File: src/rtl/ecc_20_scrub_ctrl.sv
// Background ECC scrubber: walks the protected RAM, checks each word through the
// duplicated checker, writes back single-bit corrections and tallies uncorrectable events.
module ecc_20_scrub_ctrl #(
    parameter int DATA_WIDTH   = 20,
    parameter int PARITY_WIDTH = 6,
    parameter int ADDR_WIDTH   = 5,
    parameter int DEPTH        = 32,
    parameter int RD_LAT       = 1,
    parameter int CNT_WIDTH    = 8
) (
    input  logic                                 clk,
    input  logic                                 rst,
    input  logic                                 scrub_en,
    input  logic [15:0]                          scrub_interval,
    input  logic                                 fifo_busy,
    output logic                                 ram_rd_en,
    output logic [ADDR_WIDTH-1:0]                ram_rd_addr,
    input  logic [DATA_WIDTH+PARITY_WIDTH-1:0]   ram_rd_data,
    output logic                                 ram_wr_en,
    output logic [ADDR_WIDTH-1:0]                ram_wr_addr,
    output logic [DATA_WIDTH+PARITY_WIDTH-1:0]   ram_wr_data,
    output logic [DATA_WIDTH-1:0]                chk_data,
    output logic [PARITY_WIDTH-1:0]              chk_parity,
    output logic                                 chk_fault_detc_en,
    input  logic [DATA_WIDTH-1:0]                chk_data_out,
    input  logic                                 chk_ecc_fault,
    input  logic                                 chk_sbit_err,
    input  logic                                 chk_dbit_err,
    output logic [DATA_WIDTH-1:0]                enc_data,
    input  logic [PARITY_WIDTH-1:0]              enc_parity,
    output logic                                 busy,
    output logic                                 pass_done,
    output logic [CNT_WIDTH-1:0]                 sbit_cnt,
    output logic [CNT_WIDTH-1:0]                 dbit_cnt,
    output logic [CNT_WIDTH-1:0]                 fault_cnt,
    output logic [ADDR_WIDTH-1:0]                dbit_addr,
    output logic                                 err_pulse
);

    localparam int CNT_SBIT  = 0;
    localparam int CNT_DBIT  = 1;
    localparam int CNT_FAULT = 2;

    typedef enum logic [2:0] {
        S_IDLE,
        S_RD,
        S_LAT,
        S_CHK,
        S_WB,
        S_NEXT,
        S_WAIT
    } state_t;

    state_t                  state_reg, state_next;
    logic [ADDR_WIDTH-1:0]   ptr_reg, ptr_next;
    logic [2:0]              lat_reg, lat_next;
    logic [15:0]             ivl_reg, ivl_next;
    logic                    busy_seen_reg, busy_seen_next;
    logic [DATA_WIDTH-1:0]   wb_data_reg, wb_data_next;
    logic [ADDR_WIDTH-1:0]   dbit_addr_reg, dbit_addr_next;
    logic                    fdet_reg;
    logic [2:0]              cnt_inc;
    logic [CNT_WIDTH-1:0]    cnt_val [3];
    logic                    rd_en_c, wr_en_c, pass_done_c, err_c;
    logic                    last_addr;

    assign last_addr = (ptr_reg == ADDR_WIDTH'(DEPTH - 1));

    always_comb begin
        state_next     = state_reg;
        ptr_next       = ptr_reg;
        lat_next       = lat_reg;
        ivl_next       = ivl_reg;
        busy_seen_next = busy_seen_reg;
        wb_data_next   = wb_data_reg;
        dbit_addr_next = dbit_addr_reg;
        cnt_inc        = 3'b000;
        rd_en_c        = 1'b0;
        wr_en_c        = 1'b0;
        pass_done_c    = 1'b0;
        err_c          = 1'b0;
        case (state_reg)
            S_IDLE: begin
                if (scrub_en) begin
                    state_next = S_RD;
                end
            end
            S_RD: begin
                // The functional port owns the RAM whenever it is busy.
                if (!fifo_busy) begin
                    rd_en_c        = 1'b1;
                    busy_seen_next = 1'b0;
                    lat_next       = 3'(RD_LAT - 1);
                    state_next     = (RD_LAT == 1) ? S_CHK : S_LAT;
                end
            end
            S_LAT: begin
                if (fifo_busy) begin
                    busy_seen_next = 1'b1;
                end
                if (lat_reg <= 3'd1) begin
                    state_next = S_CHK;
                end else begin
                    lat_next = lat_reg - 3'd1;
                end
            end
            S_CHK: begin
                if (fifo_busy) begin
                    busy_seen_next = 1'b1;
                end
                if (chk_ecc_fault) begin
                    cnt_inc[CNT_FAULT] = 1'b1;
                    err_c              = 1'b1;
                    state_next         = S_NEXT;
                end else if (chk_dbit_err) begin
                    cnt_inc[CNT_DBIT] = 1'b1;
                    dbit_addr_next    = ptr_reg;
                    err_c             = 1'b1;
                    state_next        = S_NEXT;
                end else if (chk_sbit_err) begin
                    wb_data_next = chk_data_out;
                    state_next   = S_WB;
                end else begin
                    state_next = S_NEXT;
                end
            end
            S_WB: begin
                // Any functional access since the read may have changed the word: re-read it.
                if (busy_seen_reg || fifo_busy) begin
                    busy_seen_next = 1'b1;
                    state_next     = S_RD;
                end else begin
                    wr_en_c           = 1'b1;
                    cnt_inc[CNT_SBIT] = 1'b1;
                    state_next        = S_NEXT;
                end
            end
            S_NEXT: begin
                pass_done_c = last_addr;
                ptr_next    = last_addr ? '0 : ptr_reg + 1'b1;
                ivl_next    = scrub_interval;
                if (!scrub_en) begin
                    ptr_next   = '0;
                    state_next = S_IDLE;
                end else if (scrub_interval == 16'd0) begin
                    state_next = S_RD;
                end else begin
                    state_next = S_WAIT;
                end
            end
            S_WAIT: begin
                if (!scrub_en) begin
                    ptr_next   = '0;
                    state_next = S_IDLE;
                end else if (ivl_reg <= 16'd1) begin
                    state_next = S_RD;
                end else begin
                    ivl_next = ivl_reg - 16'd1;
                end
            end
            default: begin
                state_next = S_IDLE;
            end
        endcase
    end

    always_ff @(posedge clk) begin
        if (rst) begin
            state_reg     <= S_IDLE;
            ptr_reg       <= '0;
            lat_reg       <= '0;
            ivl_reg       <= '0;
            busy_seen_reg <= 1'b0;
            wb_data_reg   <= '0;
            dbit_addr_reg <= '0;
        end else begin
            state_reg     <= state_next;
            ptr_reg       <= ptr_next;
            lat_reg       <= lat_next;
            ivl_reg       <= ivl_next;
            busy_seen_reg <= busy_seen_next;
            wb_data_reg   <= wb_data_next;
            dbit_addr_reg <= dbit_addr_next;
        end
    end

    always_ff @(posedge clk) begin
        fdet_reg <= 1'b1;
    end

    genvar gi;
    generate
        for (gi = 0; gi < 3; gi++) begin : g_cnt
            logic [CNT_WIDTH-1:0] cnt_reg;
            always_ff @(posedge clk) begin
                if (rst) begin
                    cnt_reg <= '0;
                end else if (cnt_inc[gi] && (cnt_reg != {CNT_WIDTH{1'b1}})) begin
                    cnt_reg <= cnt_reg + 1'b1;
                end
            end
            assign cnt_val[gi] = cnt_reg;
        end
    endgenerate

    // Strobes are masked by rst so a reset landing in WB never commits the write.
    assign ram_rd_en         = rd_en_c & ~rst;
    assign ram_wr_en         = wr_en_c & ~rst;
    assign pass_done         = pass_done_c & ~rst;
    assign err_pulse         = err_c & ~rst;
    assign ram_rd_addr       = ptr_reg;
    assign ram_wr_addr       = ptr_reg;
    assign ram_wr_data       = {enc_parity, wb_data_reg};
    assign chk_data          = ram_rd_data[DATA_WIDTH-1:0];
    assign chk_parity        = ram_rd_data[DATA_WIDTH+PARITY_WIDTH-1:DATA_WIDTH];
    assign chk_fault_detc_en = fdet_reg;
    assign enc_data          = wb_data_reg;
    assign busy              = (state_reg != S_IDLE);
    assign sbit_cnt          = cnt_val[CNT_SBIT];
    assign dbit_cnt          = cnt_val[CNT_DBIT];
    assign fault_cnt         = cnt_val[CNT_FAULT];
    assign dbit_addr         = dbit_addr_reg;

endmodule

File: config.mk
export PLATFORM = asap7
export DESIGN_NAME = ecc_20_scrub_ctrl
export DESIGN_NICKNAME = d
export VERILOG_FILES = /design/src/rtl/ecc_20_scrub_ctrl.sv
export SDC_FILE = /design/constraint.sdc
export NUM_CORES = 1
export LEC_CHECK = 0
export ABC_AREA = 1
export CAP_MARGIN = 20
export CELL_PAD_IN_SITES_DETAIL_PLACEMENT = 0
export CELL_PAD_IN_SITES_GLOBAL_PLACEMENT = 2
export CORE_ASPECT_RATIO = 0.9
export CORE_MARGIN = 3
export CORE_UTILIZATION = 28
export CORNER = TC
export DETAILED_ROUTE_END_ITERATION = 8
export DONT_BUFFER_PORTS = 1
export HOLD_SLACK_MARGIN = 2.0
export MAX_ROUTING_LAYER = M5
export PLACE_DENSITY_LB_ADDON = 0.1
export SLEW_MARGIN = 25
export SYNTH_ARGS = -nofsm -noshare
export SYNTH_HDL_FRONTEND = slang
export SYNTH_SLANG_ARGS = --single-unit
File: constraint.sdc
# times in ps, capacitances in fF
create_clock -name clk -period 610 [get_ports clk]
set_input_delay 30.5 -clock clk [delete_from_list [all_inputs] [get_ports clk]]
set_output_delay 30.5 -clock clk [all_outputs]
set_load 2 [all_outputs]
==> flow_metrics.py <==
metrics = {
    "run_status": {
        "status": "complete, no violations",
    },
    "power": {
        "power_leakage_nw": 70.8,
        "max-vdd-ir-drop_v": 0.00141,
        "power_density_nw_per_um2": 4830,
        "finalPower_uw": 377,
    },
    "worst_hold_path": {
        "hold_depth": 5,
        "min_to": "ivl_reg[9]",
        "hold_class": "input port to flip-flop",
        "min-delay-start": "scrub_interval[9]",
    },
    "setup_path": {
        "startpoint": "state_reg[1]",
        "cp.required_ps": 663,
        "critPathKind": "flip-flop to flip-flop",
        "ff2ff_path_depth": 10,
        "r2r-start": "state_reg[1]",
        "cp_max_fo": 22,
        "cp-end-kind": "flip-flop",
        "r2r_slack_ps": 170,
        "start_kind": "flip-flop",
        "timing.rr.end": "ivl_reg[15]",
        "arrival_ps": 493,
    },
    "drt": {
        "ant_nets": 0,
        "vias": 4835,
        "viasPerCell": 6.37,
        "first_iter_violations": 55,
        "detail_route.wl_per_cell_um": 2.45,
        "first_pass_iters": 3,
        "drc_errors": 0,
        "wl_um": 1860,
    },
    "grt": {
        "grt_usage_pct": 5.94,
        "grt_pass1_wl_um": 2780,
        "grt_pass1_vias": 4694,
        "gr-total-overflow": 0,
        "grt_start_max_net_pins": 41,
    },
    "layout": {
        "largest_reg_flops": 20,
        "drive_gt1_share_pct": 28.7,
        "area_growth_pct": 6.33,
        "layout.nets": 719,
        "nFillCells": 1276,
        "final_common_cell": "NAND2x1",
        "final_cell_mix": "NAND2x1, INVx1, DFFHQNx1, BUFx2, NOR2x1",
        "insertedDiodeCount": 0,
    },
    "sta": {
        "max_slew_margin_pct": 40.7,
        "rsz0062_at_grt": "no",
        "tns_ps": 0,
        "hold_viol_final": 0,
        "slew_viol_final": 0,
        "max_freq_mhz": 2270,
        "fin_skew_ps": 4.47,
        "fin_crit_sh_pct": 72.1,
        "fin_crit_ps": 440,
        "setup_viol_count_final": 0,
        "worst_pin_slew_ps": 190,
    },
    "cts": {
        "cts.sinks": 77,
        "cts_tree": "built",
        "clock_latency_ps": 65,
        "numCtsBuffers": 9,
        "cts_setup_buffers": 0,
        "cts_max_level": 3,
        "cts_root_buffer": "BUFx4",
        "clk_pin_slew_ps": 26,
        "cts_buffer_depth": 2,
    },
    "floorplanning": {
        "num_rows": 55,
        "design.die.area_um2": 492,
        "die_h_um": 21.3,
        "chipWidth_um": 23.1,
        "pin_count": 192,
        "core_area_um2": 253,
        "initial_core_util_pct": 29.0,
    },
    "synthesis": {
        "yosysWarnings": 1,
        "ys_seq_area_share_pct": 30.6,
        "ys_ff_latch": 77,
        "syn_area_per_cell_um2": 0.114,
        "ys_types": 34,
        "netlist_area_um2": 73.3,
        "synth_nets": 715,
        "syn_inst": 640,
    },
    "placed_design": {
        "io_buffer_count": 0,
        "dp_hpwl_um": 1460,
        "gp_congestion": 0.556,
    },
    "flow_run": {
        "cap_viol_max_count": 0,
    },
}
[through the flow]
stage / cell area, µm² / std cells / setup slack, ps / hold WS (ps) / utilization (%)
after global routing: 77.9 / 759 / 139 / 2.99 / 30.8
after floorplan: 73.3 / 640 / 339 / 39.1 / -
after global placement: 70.3 / 670 / 196 / 32.8 / 27.8
final: 77.9 / 759 / 170 / 7.69 / 30.8
after detailed placement: 70.9 / 672 / 191 / 33.3 / 28.1
after CTS: 77.9 / 759 / 162 / 3.63 / 30.8
[final cells by class]
cell class              instances  area [µm²]  area share [%]
inverters                      98        4.49            5.76
flip-flops and latches         77        22.5            28.8
well taps                     110        3.21            4.12
clock buffers                  12        1.55            1.98
tie cells                       1      0.0437          0.0561
repair buffers                 75        5.88            7.54
multi-input cells             382        40.0            51.3
clock inverters                 4       0.335           0.430
[cells by family after synthesis]
| family | Yosys count | synth area share (%) |
|---|---|---|
| AND/OR/NAND/NOR | 225 | 28.7 |
| AO/OA/AOI/OAI | 140 | 22.1 |
| adder cells (fa/ha/maj) | 1 | 0.179 |
| other | 1 | 0.0597 |
| buffers and inverters | 180 | 14.8 |
| flip-flops | 77 | 30.6 |
| XOR/XNOR | 16 | 3.50 |
[routing by layer]
layer / GRT usage, % / vias to the layer above / share of wire [%] / wire length (µm)
M1: - / 1971 / - / -
M2: 9.05 / 2496 / 38 / 708
M3: 8.42 / 203 / 43 / 803
M4: 3.33 / 165 / 13 / 243
M5: 1.67 / 0 / 5.7 / 107
M6: - / 0 / 0 / 0
M7: - / - / 0 / 0
[worst max-delay path, stage by stage (launching register included)]
cell and delay, ps:
DFFHQNx1 100, NOR2x2 30, NAND2x2 59, NOR2x2 30
INVx2 19, OAI21x1 57, INVx3 50, AOI21x1 16
BUFx2 24, AOI21x1 11, BUFx2 20
[worst max-delay path by stage]
stage | end | slack (ps) | cells past startpoint
3_3_place_gp | ivl_reg[2] | 196 | 8
2_1_floorplan | ivl_reg[3] | 339 | 8
3_5_place_dp | ivl_reg[2] | 191 | 8
4_1_cts | ivl_reg[15] | 162 | 10
6_report | ivl_reg[15] | 170 | 10
5_1_grt | ivl_reg[15] | 139 | 10
[repair_timing]
action / in CTS / in global routing
endpoints found under the hold margin: 63 / 0
resized for setup: 0 / 0
endpoints found under the setup margin: 0 / 0
hold buffers: 71 / 0
[where the power goes]
| part | internal (mW) | switching, mW |
|---|---|---|
| Clock | 0.0506 | 0.0579 |
| Sequential | 0.160 | 0.0100 |
| Combinational | 0.0406 | 0.0577 |
| Total | 0.251 | 0.126 |
[cell usage after synthesis]
cell type / n / area, µm²
OR4x1: 2 / 0.204
TIEHIx1: 1 / 0.0437
INVx4: 1 / 0.0875
NOR2x1: 60 / 5.25
AND4x1: 4 / 0.408
NOR2x2: 4 / 0.583
AND3x1: 17 / 1.49
AOI211x1: 5 / 0.875
INVx2: 6 / 0.350
NAND2x2: 2 / 0.292
NOR3x1: 3 / 0.481
NAND3x1: 6 / 0.962
AOI21x1: 49 / 5.72
AOI221x1: 1 / 0.204
BUFx6f: 4 / 0.583
OA21x2: 16 / 1.63
AOI22x1: 1 / 0.146
INVx3: 2 / 0.146
XOR2x2: 15 / 2.41
AO21x1: 10 / 0.875
MAJx2: 1 / 0.131
AND2x4: 1 / 0.146
OAI21x1: 31 / 3.62
OA211x2: 26 / 3.03
NAND2x1: 102 / 8.92
OR3x1: 5 / 0.437
AND5x2: 1 / 0.292
BUFx2: 73 / 5.32
DFFHQNx1: 77 / 22.5
AO22x1: 1 / 0.131
AND2x2: 18 / 1.57
XNOR2x2: 1 / 0.160
INVx1: 89 / 3.89
BUFx3: 5 / 0.437
Power figures use the tool's default switching activity.
